**src/rtl/rot_issue_if.sv**
```systemverilog
// Request, rotator and result bus of rot_issue_stage.
// master = issue stage side, slave = producer/rotator/consumer side.
interface rot_issue_if;
  logic       in_valid;
  logic       in_ready;
  logic [3:0] in_data;
  logic [2:0] in_amt;
  logic       in_dir;
  logic [3:0] bs_w;
  logic [1:0] bs_s;
  logic [3:0] bs_y;
  logic       out_valid;
  logic       out_ready;
  logic [3:0] out_data;

  modport master (
    input  in_valid, in_data, in_amt, in_dir, bs_y, out_ready,
    output in_ready, bs_w, bs_s, out_valid, out_data
  );

  modport slave (
    output in_valid, in_data, in_amt, in_dir, bs_y, out_ready,
    input  in_ready, bs_w, bs_s, out_valid, out_data
  );
endinterface

```
**src/rtl/rot_issue_stage.sv**
```systemverilog
// Issue stage for the 4-bit rotator: request FIFO -> issue register (bs_w/bs_s) -> result register.
// Optional completed-result counter op_count is built when ROT_STATS_EN is defined.
module rot_issue_stage #(
  parameter int FIFO_DEPTH = 2
) (
  input logic         clk,
  input logic         rst,
  rot_issue_if.master bus
`ifdef ROT_STATS_EN
  ,
  output logic [15:0] op_count
`endif
);
  localparam int AW = $clog2(FIFO_DEPTH);

  typedef struct packed {
    logic [3:0] data;
    logic [1:0] amt;
    logic       dir;
  } req_t;

  req_t        fifo_mem_r [FIFO_DEPTH];
  logic [AW:0] wr_ptr_r;
  logic [AW:0] rd_ptr_r;
  logic        a_valid_r;
  logic [3:0]  bs_w_r;
  logic [1:0]  bs_s_r;
  logic        out_valid_r;
  logic [3:0]  out_data_r;

  logic        fifo_full_s;
  logic        fifo_empty_s;
  logic        push_s;
  logic        a_take_s;
  logic        b_take_s;
  req_t        head_s;
  logic        amt_unused_s;

  // The rotator only rotates right, so a left rotate by n becomes right by (4-n) mod 4.
  function automatic logic [1:0] sel_of(input logic [1:0] amt, input logic dir);
    logic [1:0] s;
    if (dir) begin
      s = 2'd0 - amt;
    end else begin
      s = amt;
    end
    return s;
  endfunction

  assign amt_unused_s = bus.in_amt[2];

  // FIFO status and the stage advance decisions.
  always_comb begin
    fifo_empty_s = (wr_ptr_r == rd_ptr_r);
    fifo_full_s  = (wr_ptr_r[AW] != rd_ptr_r[AW]) &&
                   (wr_ptr_r[AW-1:0] == rd_ptr_r[AW-1:0]);
    push_s       = bus.in_valid && !fifo_full_s;
    b_take_s     = a_valid_r && (!out_valid_r || bus.out_ready);
    a_take_s     = !fifo_empty_s && (!a_valid_r || b_take_s);
    head_s       = fifo_mem_r[rd_ptr_r[AW-1:0]];
  end

  // FIFO storage; contents are meaningless until the pointers say otherwise.
  always_ff @(posedge clk) begin
    if (push_s) begin
      fifo_mem_r[wr_ptr_r[AW-1:0]] <= '{data: bus.in_data, amt: bus.in_amt[1:0], dir: bus.in_dir};
    end
  end

  // FIFO pointers, issue register and result register.
  always_ff @(posedge clk or posedge rst) begin
    if (rst) begin
      wr_ptr_r    <= '0;
      rd_ptr_r    <= '0;
      a_valid_r   <= 1'b0;
      bs_w_r      <= 4'd0;
      bs_s_r      <= 2'd0;
      out_valid_r <= 1'b0;
      out_data_r  <= 4'd0;
    end else begin
      if (push_s) begin
        wr_ptr_r <= wr_ptr_r + (AW+1)'(1);
      end
      if (a_take_s) begin
        rd_ptr_r  <= rd_ptr_r + (AW+1)'(1);
        a_valid_r <= 1'b1;
        bs_w_r    <= head_s.data;
        bs_s_r    <= sel_of(head_s.amt, head_s.dir);
      end else if (b_take_s) begin
        a_valid_r <= 1'b0;
      end
      // bs_y is the rotator's view of the registered bs_w/bs_s.
      if (b_take_s) begin
        out_valid_r <= 1'b1;
        out_data_r  <= bus.bs_y;
      end else if (out_valid_r && bus.out_ready) begin
        out_valid_r <= 1'b0;
      end
    end
  end

  assign bus.in_ready  = !fifo_full_s;
  assign bus.bs_w      = bs_w_r;
  assign bus.bs_s      = bs_s_r;
  assign bus.out_valid = out_valid_r;
  assign bus.out_data  = out_data_r;

`ifdef ROT_STATS_EN
  logic [15:0] op_count_r;

  // Completed-result counter, wraps naturally at 16 bits.
  always_ff @(posedge clk or posedge rst) begin
    if (rst) begin
      op_count_r <= 16'd0;
    end else if (out_valid_r && bus.out_ready) begin
      op_count_r <= op_count_r + 16'd1;
    end
  end

  assign op_count = op_count_r;
`endif
endmodule

```
**src/flat_wrapper.sv**
```systemverilog
// flat-port wrapper written by rule: the top's interface ports become plain ports
module rot_issue_stage_flat 
#(
  parameter int FIFO_DEPTH = 2
)
  (clk, rst, bus_in_valid, bus_in_data, bus_in_amt, bus_in_dir, bus_bs_y, bus_out_ready, bus_in_ready, bus_bs_w, bus_bs_s, bus_out_valid, bus_out_data);
  rot_issue_if bus_i ();
  input logic clk;
  input logic rst;
  input wire logic [$bits(bus_i.in_valid)-1:0] bus_in_valid;
  input wire logic [$bits(bus_i.in_data)-1:0] bus_in_data;
  input wire logic [$bits(bus_i.in_amt)-1:0] bus_in_amt;
  input wire logic [$bits(bus_i.in_dir)-1:0] bus_in_dir;
  input wire logic [$bits(bus_i.bs_y)-1:0] bus_bs_y;
  input wire logic [$bits(bus_i.out_ready)-1:0] bus_out_ready;
  output wire logic [$bits(bus_i.in_ready)-1:0] bus_in_ready;
  output wire logic [$bits(bus_i.bs_w)-1:0] bus_bs_w;
  output wire logic [$bits(bus_i.bs_s)-1:0] bus_bs_s;
  output wire logic [$bits(bus_i.out_valid)-1:0] bus_out_valid;
  output wire logic [$bits(bus_i.out_data)-1:0] bus_out_data;
  assign bus_i.in_valid = bus_in_valid;
  assign bus_i.in_data = bus_in_data;
  assign bus_i.in_amt = bus_in_amt;
  assign bus_i.in_dir = bus_in_dir;
  assign bus_i.bs_y = bus_bs_y;
  assign bus_i.out_ready = bus_out_ready;
  assign bus_in_ready = bus_i.in_ready;
  assign bus_bs_w = bus_i.bs_w;
  assign bus_bs_s = bus_i.bs_s;
  assign bus_out_valid = bus_i.out_valid;
  assign bus_out_data = bus_i.out_data;
  rot_issue_stage #(.FIFO_DEPTH(FIFO_DEPTH)) u_core (.clk(clk), .rst(rst), .bus(bus_i));
endmodule
```
**config.mk**
```make
export PLATFORM = asap7
export DESIGN_NAME = rot_issue_stage_flat
export DESIGN_NICKNAME = d
export VERILOG_FILES = /design/src/rtl/rot_issue_if.sv /design/src/rtl/rot_issue_stage.sv /design/src/flat_wrapper.sv
export SDC_FILE = /design/constraint.sdc
export NUM_CORES = 1
export LEC_CHECK = 0
export ABC_AREA = 0
export BUFFER_PORTS_ARGS = -buffer_cell BUFx2_ASAP7_75t_R
export CORE_MARGIN = 0.75
export CORE_UTILIZATION = 53
export CORNER = TC
export CTS_CLUSTER_DIAMETER = 5
export DETAILED_ROUTE_END_ITERATION = 7
export HOLD_SLACK_MARGIN = 12.0
export PLACE_DENSITY = 0.77
export SYNTH_ARGS = -nofsm -noshare
export SYNTH_HDL_FRONTEND = slang
export SYNTH_SLANG_ARGS = --single-unit
```
**constraint.sdc**
```tcl
# times in ps, capacitances in fF
create_clock -name clk -period 325 [get_ports clk]
set_clock_uncertainty 5 [all_clocks]
set_input_delay 81.25 -clock clk [delete_from_list [all_inputs] [get_ports clk]]
set_output_delay 81.25 -clock clk [all_outputs]
set_load 1 [all_outputs]
```
# ---- Word-level counts from Yosys, hierarchy flattened
# Memory sizes are Yosys's and may differ from the RTL's.
# Cells that the tools add are included.
dict set report op_classes {
  n_addsub 3
  eq_ne 3
  muxes 7
  n_reduce_logical 13
}
# operator count
set op_table {}
lappend op_table {{$mux W1} 6}
lappend op_table {{$logic_and A1 B1 Y1} 5}
lappend op_table {{$add A2 B1 Y2 const B} 2}
lappend op_table {{$logic_not A1 Y1} 4}
lappend op_table {{$reduce_bool A2 Y1} 2}
lappend op_table {{$eq A2 B2 Y1} 1}
lappend op_table {{$logic_or A1 B1 Y1} 2}
lappend op_table {{$mux W2} 1}
lappend op_table {{$sub A1 B2 Y2 const A} 1}
lappend op_table {{$eq A1 B1 Y1} 1}
lappend op_table {{$ne A1 B1 Y1} 1}
dict set report totals {
  ff_bits 16
  mem_bits_rw 14
  in_bits 16
  memories 1
}
# name depth word_bits read_ports rd_ports_with_merged_regs wr line_no
set memory_table {}
lappend memory_table {u_core.fifo_mem_r 2 7 1 0 1 rot_issue_stage.sv:22} ;# req_t fifo_mem_r [FIFO_DEPTH];

# ---- Logic depth before layout (Yosys ltp)
# Gate-level depths: netlist (run 1).
dict set report depth {
  depth_word 6
  mapped_depth 6
}

# ---- Worst setup path after synthesis (run 1)
# No wires, ideal clock.
dict set report synth_timing {
  kind {register to register}
  start {register u_core.wr_ptr_r[1]}
  end {memory u_core.fifo_mem_r[1][6] in the netlist's numbering}
  t_arrival_ps 211.5
  setup_slack_ps 91.1
  path_stages_with_launch 7
  path_cell_list {DFFASRHQNx1 XNOR2x1 OA211x2 BUFx6f BUFx12f NAND2x2 OA21x2}
}
dict set report synth_between {
  elab_chain_len 6
}
# element line_no
set synth_lines {}
lappend synth_lines {{start: declaration} rot_issue_stage.sv:23} ;# logic [AW:0] wr_ptr_r;
lappend synth_lines {{start signal: assignment} rot_issue_stage.sv:82} ;# wr_ptr_r <= wr_ptr_r + (AW+1)'(1);
lappend synth_lines {{$ne A1 B1 Y1} rot_issue_stage.sv:55} ;# fifo_full_s = (wr_ptr_r[AW] != rd_ptr_r[AW]) &&
lappend synth_lines {{$logic_and A1 B1 Y1} rot_issue_stage.sv:55}
lappend synth_lines {{$logic_not A1 Y1} rot_issue_stage.sv:57} ;# push_s = bus.in_valid && !fifo_full_s;
lappend synth_lines {{$logic_and A1 B1 Y1} rot_issue_stage.sv:57}
lappend synth_lines {{$mux W1} rot_issue_stage.sv:65} ;# if (push_s) begin
lappend synth_lines {{$mux W1 (implied by the code)} rot_issue_stage.sv:66} ;# fifo_mem_r[wr_ptr_r[AW-1:0]] <= '{data: bus.in_data, amt: bus.in_amt[1:0], dir: bus.in_dir};
lappend synth_lines {{end: declaration} rot_issue_stage.sv:22}
# Every way passes these cells.

# ---- Final worst setup path (run 1)
dict set report layout_timing {
  start {register u_core.wr_ptr_r[1]}
  end {output bus_in_ready}
}
dict set report layout_between {
  elab_chain_len 3
}
# element line_no
set layout_lines {}
lappend layout_lines {{$ne A1 B1 Y1} rot_issue_stage.sv:55}
lappend layout_lines {{$logic_and A1 B1 Y1} rot_issue_stage.sv:55}
lappend layout_lines {{$logic_not A1 Y1} rot_issue_stage.sv:102} ;# assign bus.in_ready = !fifo_full_s;
lappend layout_lines {{end: declaration} flat_wrapper.sv:16} ;# output wire logic [$bits(bus_i.in_ready)-1:0] bus_in_ready;
# Every way passes these cells.

==> impl_metrics.json, run 1 <==
{
  "r2r_cells": 4,
  "synth-seq-area-share": 0.5091,
  "drv_cap": 0,
  "synth.largest_area_cell": "DFFASRHQNx1",
  "maxSlewViolCount": 0,
  "crit_type": "reg -> out",
  "syn_to_final_growth_pct": 19.46,
  "grt_pass1_wl_um": 513,
  "synthTopCellsByArea": "DFFASRHQNx1 (30%), DFFHQNx1 (20%), OA21x2 (6.7%), AO21x1 (5.3%), NOR2x1 (4.8%)",
  "grt_pass1_vias": 1188,
  "ys_warn_count": 1,
  "wl_um": 298,
  "rsz0062_at_grt": "no",
  "wl_per_cell_um": 1.348,
  "cts_resized": 0,
  "yosysTopAreaCellShare": 0.3043,
  "diodes": 0,
  "arrival_ps": 212,
  "path_max_fanout": 3,
  "htreeDepth": 2,
  "pwr-share-clk": 0.116,
  "period_share": 0.9163,
  "synthesis.area_um2": 19.93,
  "io_buffers": 26,
  "first_pass_iters": 2,
  "via_count": 1209,
  "synth-seq-cells": 30,
  "tns_ps": 0,
  "status": "complete, no violations",
  "end_kind": "output pin",
  "ios": 28,
  "setup_violations": 0,
  "drc": 0,
  "synth_area_per_cell_um2": 0.1510,
  "p_sw_frac": 0.3564,
  "post-cts-setup-buffer-count": 0,
  "cts_tree": "done",
  "seq_power_share": 0.414,
  "ir_drop_mv": 6.308,
  "dieArea_um2": 58.25,
  "num_rows": 22,
  "cts_num_sinks": 30,
  "fill_cells": 193,
  "ff_latch_area_um2": 10.15,
  "postCtsHoldBufs": 0,
  "fin_crit_ps": 297.8,
  "overflow": 0,
  "nNetsFinal": 192,
  "drt_iter0_drc": 6,
  "clk_pin_slew_ps": 30,
  "vias_per_cell": 5.471,
  "core_um2": 36.25,
  "m2_length_um": 112,
  "power_frac_comb": 0.471,
  "crit_required_ps": 239,
  "power_switching_uw": 205.9,
  "hold-worst-slack_ps": 43.10,
  "cp-start-kind": "flop",
  "syn_inst": 132,
  "hold_violations": 0,
  "drtAntennaViolNets": 0,
  "p_leak_uw": 0.01542,
  "wl_m3_um": 147,
  "p_int_uw": 371.8,
  "fmax_mhz": 3358,
  "drive_above_1_share": 0.3503,
  "route.m4.wl_um": 27,
  "place.gp.congestion": 0.5025,
  "hpwl_um": 220.6,
  "worst_hold_path_type": "in -> reg",
  "root_buffer": "BUFx2",
  "die_w_um": 7.632,
  "clockBufferDepth": 2,
  "multi_input_area_um2": 8.223,
  "grt_usage": 0.07197,
  "finalCoreUtilization": 0.6569,
  "numCtsBuffers": 5,
  "grt_max_degree": 17,
  "dieHeight_um": 7.632,
  "worst_pin_slew_ps": 131.5,
  "power_density_nw_per_um2": 24260,
  "clk_latency_ps": 51,
  "synth.distinct_cells": 25,
  "start_util": 0.5499,
  "hold_depth": 2,
  "maxSlewHeadroom": 0.5891
}
==> power groups by stage <==
stage / Combinational [µW] / Clock, µW / Sequential [µW]
after floorplan: 251 / 0 / 240
after global placement: 270 / 0 / 243
after detailed placement: 273 / 0 / 244
after CTS: 274 / 67.8 / 240
after global routing: 289 / 71.9 / 243
final: 272 / 66.8 / 239
==> registers in the layout, summed over array words and instances (netlist names) <==
| register | cells |
|---|---|
| u_core.bus.out_valid | 1 |
| u_core.a_valid_r | 1 |
| u_core.bus.bs_w | 4 |
| u_core.rd_ptr_r | 2 |
| u_core.bus.out_data | 4 |
| u_core.fifo_mem_r | 14 |
| u_core.wr_ptr_r | 2 |
| u_core.bus.bs_s | 2 |
==> kinds of logic (layout without fill, tap and decap cells) <==
family	Yosys count	after routing	synth area share
compound gates	35	35	0.1931
xor+xnor	7	7	0.05852
buf+inv	23	53	0.07608
flops	30	30	0.5091
other cells	1	16	0.002195
simple gates	36	36	0.1609
==> cell type report <==
class | count | area share
multi-input cells | 78 | 0.3454
inverters | 18 | 0.03307
flip-flops and latches | 30 | 0.4262
repair buffers | 27 | 0.08328
tie cells | 16 | 0.02939
well taps | 44 | 0.05389
clock buffers | 6 | 0.02266
clock inverters | 2 | 0.006124
==> layer usage <==
| layer | part of all wire | track usage | up-vias |
|---|---|---|---|
| M1 | - | - | 489 |
| M2 | 0.38 | 0.1464 | 650 |
| M3 | 0.49 | 0.1400 | 56 |
| M4 | 0.091 | 0.04020 | 14 |
| M5 | 0.037 | 0.02807 | 0 |
| M6 | 0 | 0 | 0 |
| M7 | 0 | 0 | - |
==> layout by cell type (no fill, tap or decap) <==
master	synthesis	layout
BUFx2	0	31
INVx1	18	18
DFFASRHQNx1	16	16
TIEHIx1	1	16
DFFHQNx1	14	14
OA21x2	13	13
AO21x1	12	12
NOR2x1	11	11
NAND2x1	10	10
OR3x1	6	6
AND2x2	5	5
AOI211x1	5	5
XNOR2x2	3	3
XNOR2x1	3	3
AND3x1	2	2
INVx3	0	2
OAI21x1	1	1
AO22x2	1	1
OR2x2	1	1
XOR2x2	1	1
AOI21x1	1	1
OA211x2	1	1
NAND2x2	1	1
AO21x2	1	1
BUFx8	0	1
BUFx3	2	1
==> critical path, cell delays in order, from the launching register on <==
cell	delay, ps
DFFASRHQNx1	81
XOR2x2	45
NAND2x1	13
BUFx2	23
==> Yosys cell counts, drive strengths merged <==
master,instances
OR3,6
AO21,13
BUF,5
AND3,2
TIEHI,1
OA21,13
OR2,1
AOI211,5
DFFHQN,14
OAI21,1
NOR2,11
XNOR2,6
AOI21,1
AO22,1
INV,18
AND2,5
OA211,1
DFFASRHQN,16
NAND2,11
XOR2,1
==> final timing paths <==
kind	from	endpoint	slack (ps)
worst max-delay path	u_core.wr_ptr_r[1]$_DFFE_PP0P_	bus_in_ready	27
worst min-delay path	bus_in_data[2]	u_core.fifo_mem_r[1][5]$_DFFE_PP_	43
worst max register to register	u_core.bus.out_valid$_DFFE_PP0P_	u_core.rd_ptr_r[1]$_DFFE_PP0P_	83
worst min register to register	u_core.fifo_mem_r[0][4]$_DFFE_PP_	u_core.fifo_mem_r[0][4]$_DFFE_PP_	62
max in group asynchronous	rst	u_core.bus.bs_w[3]$_DFFE_PP0P_	235
min in group asynchronous	rst	u_core.bus.out_data[3]$_DFFE_PP0P_	51
==> per-stage QoR <==
| stage | total power (µW) | instance area, µm² | setup WS (ps) | instances |
|---|---|---|---|---|
| after floorplan | 490.8 | 20.59 | 91.13 | 147 |
| after detailed placement | 517.1 | 23.12 | 64.67 | 213 |
| final | 577.7 | 23.81 | 27.19 | 221 |
| after global routing | 603.6 | 23.81 | 17.79 | 221 |
| after global placement | 512.4 | 23.12 | 65.08 | 213 |
| after CTS | 581.5 | 23.81 | 24.76 | 221 |
(Power assumes the default switching activity.)
==> run 2, diff against run 1 <==
--- a/config.mk
+++ b/config.mk
@@ -7,7 +7,6 @@
 export LEC_CHECK = 0
 export ABC_AREA = 0
 export BUFFER_PORTS_ARGS = -buffer_cell BUFx2_ASAP7_75t_R
-export CORE_MARGIN = 0.75
 export CORE_UTILIZATION = 53
 export CORNER = TC
 export CTS_CLUSTER_DIAMETER = 5
==> run 2 against run 1 <==
Compared with the run above: wire length is 3.4% lower; sequential share of layout area is 0.13 points lower; fmax is 0.40% higher; highest routed layer unchanged; combinational power hardly changed; worst setup slack better by 1.2 ps; core utilization is 0.20 points higher; die area is 14% higher; largest cell class unchanged.
==> impl_metrics.json, run 2 (synthesized netlist as in run 1, its figures left out) <==
{
  "worst_hold_path_type": "in -> reg",
  "final_common_cell": "BUFx2",
  "post-cts-setup-buffer-count": 0,
  "first_pass_iters": 2,
  "fin_crit_ps": 296.6,
  "die_w_um": 8.132,
  "setup_violations": 0,
  "ios": 28,
  "via_count": 1203,
  "start_util": 0.5499,
  "worst_pin_slew_ps": 136.1,
  "wl_per_cell_um": 1.303,
  "layout_common_cells": "BUFx2 (32), INVx1 (18), DFFASRHQNx1 (16), TIEHIx1 (16), DFFHQNx1 (14)",
  "place.gp.congestion": 0.5171,
  "grt_pass1_vias": 1208,
  "drc": 0,
  "drv_cap": 0,
  "arrival_ps": 210,
  "core_um2": 36.25,
  "numCtsBuffers": 5,
  "diodes": 0,
  "path_max_fanout": 3,
  "cp-start-kind": "flop",
  "p_leak_uw": 0.01554,
  "min_from": "bus_in_amt[1]",
  "fill_cells": 200,
  "r2r-start": "u_core.bus.out_valid$_DFFE_PP0P_",
  "io_buffers": 26,
  "fmax_mhz": 3371,
  "ff_latch_area_um2": 10.15,
  "wl_m3_um": 127,
  "cts_resized": 0,
  "crit_path_start": "u_core.wr_ptr_r[1]$_DFFE_PP0P_",
  "clk_latency_ps": 50,
  "multi_input_area_um2": 8.223,
  "clk_pin_slew_ps": 29,
  "route.m4.wl_um": 25,
  "drtAntennaViolNets": 0,
  "rsz0062_at_grt": "no",
  "htreeDepth": 2,
  "grt_pass1_wl_um": 493,
  "crit_type": "reg -> out",
  "period_share": 0.9127,
  "placed_cell_area_um2": 23.12,
  "root_buffer": "BUFx2",
  "cts_tree": "done",
  "cts_num_sinks": 30,
  "path_cells": "XOR2x2, NAND2x1, BUFx2",
  "tns_ps": 0,
  "dieHeight_um": 8.132,
  "clockBufferDepth": 2,
  "crit_required_ps": 239,
  "drt_iter0_drc": 9,
  "wl_um": 288,
  "nNetsFinal": 192,
  "dieArea_um2": 66.13,
  "maxSlewViolCount": 0,
  "slowest_delay_ps": 80,
  "vias_per_cell": 5.443,
  "postCtsHoldBufs": 0,
  "ir_drop_mv": 6.738,
  "largest_reg_flops": 14,
  "status": "complete, no violations",
  "m2_length_um": 120,
  "crit_slowest_cell": "DFFASRHQNx1",
  "power_density_nw_per_um2": 24400,
  "grt_usage": 0.06036,
  "drive_above_1_share": 0.3503,
  "hold_violations": 0,
  "grt_max_degree": 17,
  "num_rows": 22,
  "syn_to_final_growth_pct": 19.82,
  "p_total_uw": 582.7,
  "end_kind": "output pin",
  "final_cell_area_um2": 23.88,
  "hpwl_um": 215.7,
  "maxSlewHeadroom": 0.5748,
  "overflow": 0
}
## run 2: worst paths after layout
path | endpoint | slack, ps | depth (start not counted)
hold / removal | u_core.fifo_mem_r[1][2]$_DFFE_PP_ | 44 | 2
setup reg to reg | u_core.rd_ptr_r[1]$_DFFE_PP0P_ | 83 | 4
setup / recovery | bus_in_ready | 28 | 3
hold reg to reg | u_core.fifo_mem_r[0][6]$_DFFE_PP_ | 62 | 2
max in group asynchronous | u_core.bus.bs_w[3]$_DFFE_PP0P_ | 232 | 2
min in group asynchronous | u_core.bus.bs_w[0]$_DFFE_PP0P_ | 54 | 2
## run 2: layout make-up
type | instances | share of cell area
Sequential cell | 30 | 0.4249
Timing Repair Buffer | 27 | 0.08303
Inverter | 18 | 0.03297
Multi-Input combinational cell | 78 | 0.3443
Tap cell | 44 | 0.05372
Tie cell | 16 | 0.02930
Clock buffer | 8 | 0.03175
## run 2: worst max-delay path, delay by kind of cell (launching register included)
family | cells | cell delay [ps]
flops | 1 | 80
xor+xnor | 1 | 44
buf+inv | 1 | 23
simple gates | 1 | 13
## run 2: power by group
group / switching (µW) / internal (µW)
combinational: 126 / 145
sequential: 39.9 / 198
clock: 35.9 / 37.0
total: 202 / 381
## run 2: per-stage QoR
step | hold WS, ps | utilization | instances | setup WS, ps
after global routing | 40.25 | 0.6589 | 221 | 19.00
final | 44.37 | 0.6589 | 221 | 28.38
after detailed placement | 62.71 | 0.6380 | 213 | 65.11
after floorplan | 61.24 | - | 147 | 91.13
after global placement | 62.66 | 0.6380 | 213 | 66.12
after CTS | 43.24 | 0.6589 | 221 | 25.49
## run 2: per-layer routing
metal	vias to the layer above	global-route usage	part of all wire
M6	0	0	0
M3	52	0.1070	0.44
M2	646	0.1269	0.42
M7	-	0	0
M1	489	-	-
M5	0	0.03145	0.049
M4	16	0.03496	0.087
==> run 3, diff against run 2 <==
--- a/config.mk
+++ b/config.mk
@@ -7,7 +7,7 @@
 export LEC_CHECK = 0
 export ABC_AREA = 0
 export BUFFER_PORTS_ARGS = -buffer_cell BUFx2_ASAP7_75t_R
-export CORE_UTILIZATION = 53
+export CORE_UTILIZATION = 50
 export CORNER = TC
 export CTS_CLUSTER_DIAMETER = 5
 export DETAILED_ROUTE_END_ITERATION = 7
==> constraint.sdc (replaced) <==
# times in ps, capacitances in fF
create_clock -name clk -period 250 [get_ports clk]
set_clock_uncertainty 5 [all_clocks]
set_input_delay 62.5 -clock clk [delete_from_list [all_inputs] [get_ports clk]]
set_output_delay 62.5 -clock clk [all_outputs]
set_load 1 [all_outputs]
==> run 3 against run 2 <==
Compared with the run above: the run now ends with setup timing unresolved; via count is 4.5% higher; critical path depth unchanged; wire length grew 13%; largest power group unchanged; highest routed layer unchanged.
==> impl_metrics.json, run 3 (synthesized netlist as in run 1, its figures left out) <==
{
  "layout_common_cells": "BUFx2 (32), INVx1 (17), DFFASRHQNx1 (16), TIEHIx1 (16), BUFx3 (15)",
  "power_density_nw_per_um2": 32370,
  "arrival_ps": 192,
  "place.gp.congestion": 0.5354,
  "vias_per_cell": 5.282,
  "hpwl_um": 230.6,
  "maxSlewViolCount": 0,
  "diodes": 0,
  "drtAntennaViolNets": 0,
  "drt_iter0_drc": 30,
  "numCtsBuffers": 5,
  "ir_drop_mv": 8.550,
  "path_max_fanout": 2,
  "m2_length_um": 109,
  "drv_cap": 0,
  "rsz0062_at_grt": "yes",
  "r2r_slack_ps": 8,
  "overflow": 0,
  "nNetsFinal": 207,
  "first_pass_iters": 2,
  "htreeDepth": 2,
  "drive_above_1_share": 0.4063,
  "cp-start-kind": "flop",
  "violations": "setup timing",
  "final_common_cell": "BUFx2",
  "grt_pass1_vias": 1278,
  "setup_violations": 1,
  "maxSlewHeadroom": 0.5903,
  "finalCoreUtilization": 0.6496,
  "status": "finished with violations",
  "end_kind": "output pin",
  "cts_num_sinks": 30,
  "worst_pin_slew_ps": 131.1,
  "ios": 28,
  "ff_latch_area_um2": 10.15,
  "worst_hold_path_type": "in -> reg",
  "clk_latency_ps": 50,
  "cts_tree": "done",
  "fmax_mhz": 3857,
  "hold_violations": 0,
  "wl_per_cell_um": 1.366,
  "grt_max_degree": 17,
  "fill_cells": 200,
  "dieHeight_um": 8.313,
  "root_buffer": "BUFx2",
  "period_share": 1.037,
  "start_util": 0.5124,
  "route.m4.wl_um": 32,
  "clk_pin_slew_ps": 28,
  "grt_pass1_wl_um": 538,
  "dieArea_um2": 69.11,
  "io_buffers": 26,
  "die_w_um": 8.313,
  "worst-path-buf-inv": 1,
  "cp_top_family": "flip-flops",
  "grt_usage": 0.06330,
  "path_cells": "XOR2x2, NAND2x1, BUFx3",
  "slowest_delay_ps": 69,
  "core_um2": 38.90,
  "syn_to_final_growth_pct": 26.77,
  "largest_reg_flops": 14,
  "wl_um": 325,
  "crit_required_ps": 183,
  "drc": 0,
  "fin_ws_ps": -9.256,
  "crit_type": "reg -> out",
  "postCtsHoldBufs": 0,
  "wl_m3_um": 162,
  "multi_input_area_um2": 8.223,
  "p_leak_uw": 0.01734,
  "num_rows": 23,
  "fin_crit_ps": 259.3,
  "dpl_worst_slack_ps": 8.464,
  "clockBufferDepth": 2,
  "via_count": 1257,
  "crit_slowest_cell": "DFFASRHQNx1"
}
run 3: repair_timing:
action,CTS,global route
endpoints found under the setup margin,1,8
resized for setup,1,1
setup buffers,6,7
endpoints found under the hold margin,0,0
pin swaps,3,3
run 3: final timing paths:
path	from	end	depth (start not counted)
min	bus_in_data[0]	u_core.fifo_mem_r[1][3]$_DFFE_PP_	2
max in group asynchronous	rst	u_core.wr_ptr_r[1]$_DFFE_PP0P_	2
max reg2reg	u_core.rd_ptr_r[1]$_DFFE_PP0P_	u_core.bus.bs_w[3]$_DFFE_PP0P_	6
max	u_core.rd_ptr_r[1]$_DFFE_PP0P_	bus_in_ready	3
min reg2reg	u_core.fifo_mem_r[0][0]$_DFFE_PP_	u_core.fifo_mem_r[0][0]$_DFFE_PP_	2
min in group asynchronous	rst	u_core.bus.bs_s[0]$_DFFE_PP0P_	2
run 3: report_power, final:
group	total, µW	switching (µW)	internal, µW
clock	80.5	45.3	35.2
sequential	304	45.8	258
combinational	434	189	244
run 3: metrics by stage:
step / instance area (µm²) / cells / TNS [ps] / hold WS [ps] / power, µW
2_1_floorplan: 20.59 / 147 / 0 / 61.24 / 638.0
3_3_place_gp: 23.36 / 217 / 0 / 62.94 / 666.7
3_5_place_dp: 23.36 / 217 / 0 / 62.75 / 674.4
4_1_cts: 24.52 / 231 / -9.410 / 26.47 / 782.1
5_1_grt: 25.27 / 238 / -15.14 / 23.86 / 849.4
6_report: 25.27 / 238 / -9.256 / 26.38 / 818.0
run 3: area by class of cell:
type                       instances  share of cell area
tie                               16             0.02770
inverter                          18             0.03174
clock buffer                       8             0.02481
timing repair buffer              42              0.1356
tap                               46             0.05309
multi-input combinational         78              0.3254
sequential                        30              0.4016
run 3: routing by layer:
layer | vias up | part of all wire | GRT usage
M5 | 0 | 0.058 | 0.03267
M2 | 655 | 0.34 | 0.1251
M3 | 70 | 0.50 | 0.1250
M4 | 15 | 0.098 | 0.02988
M6 | 0 | 0 | 0
M1 | 517 | - | -
M7 | - | 0 | 0
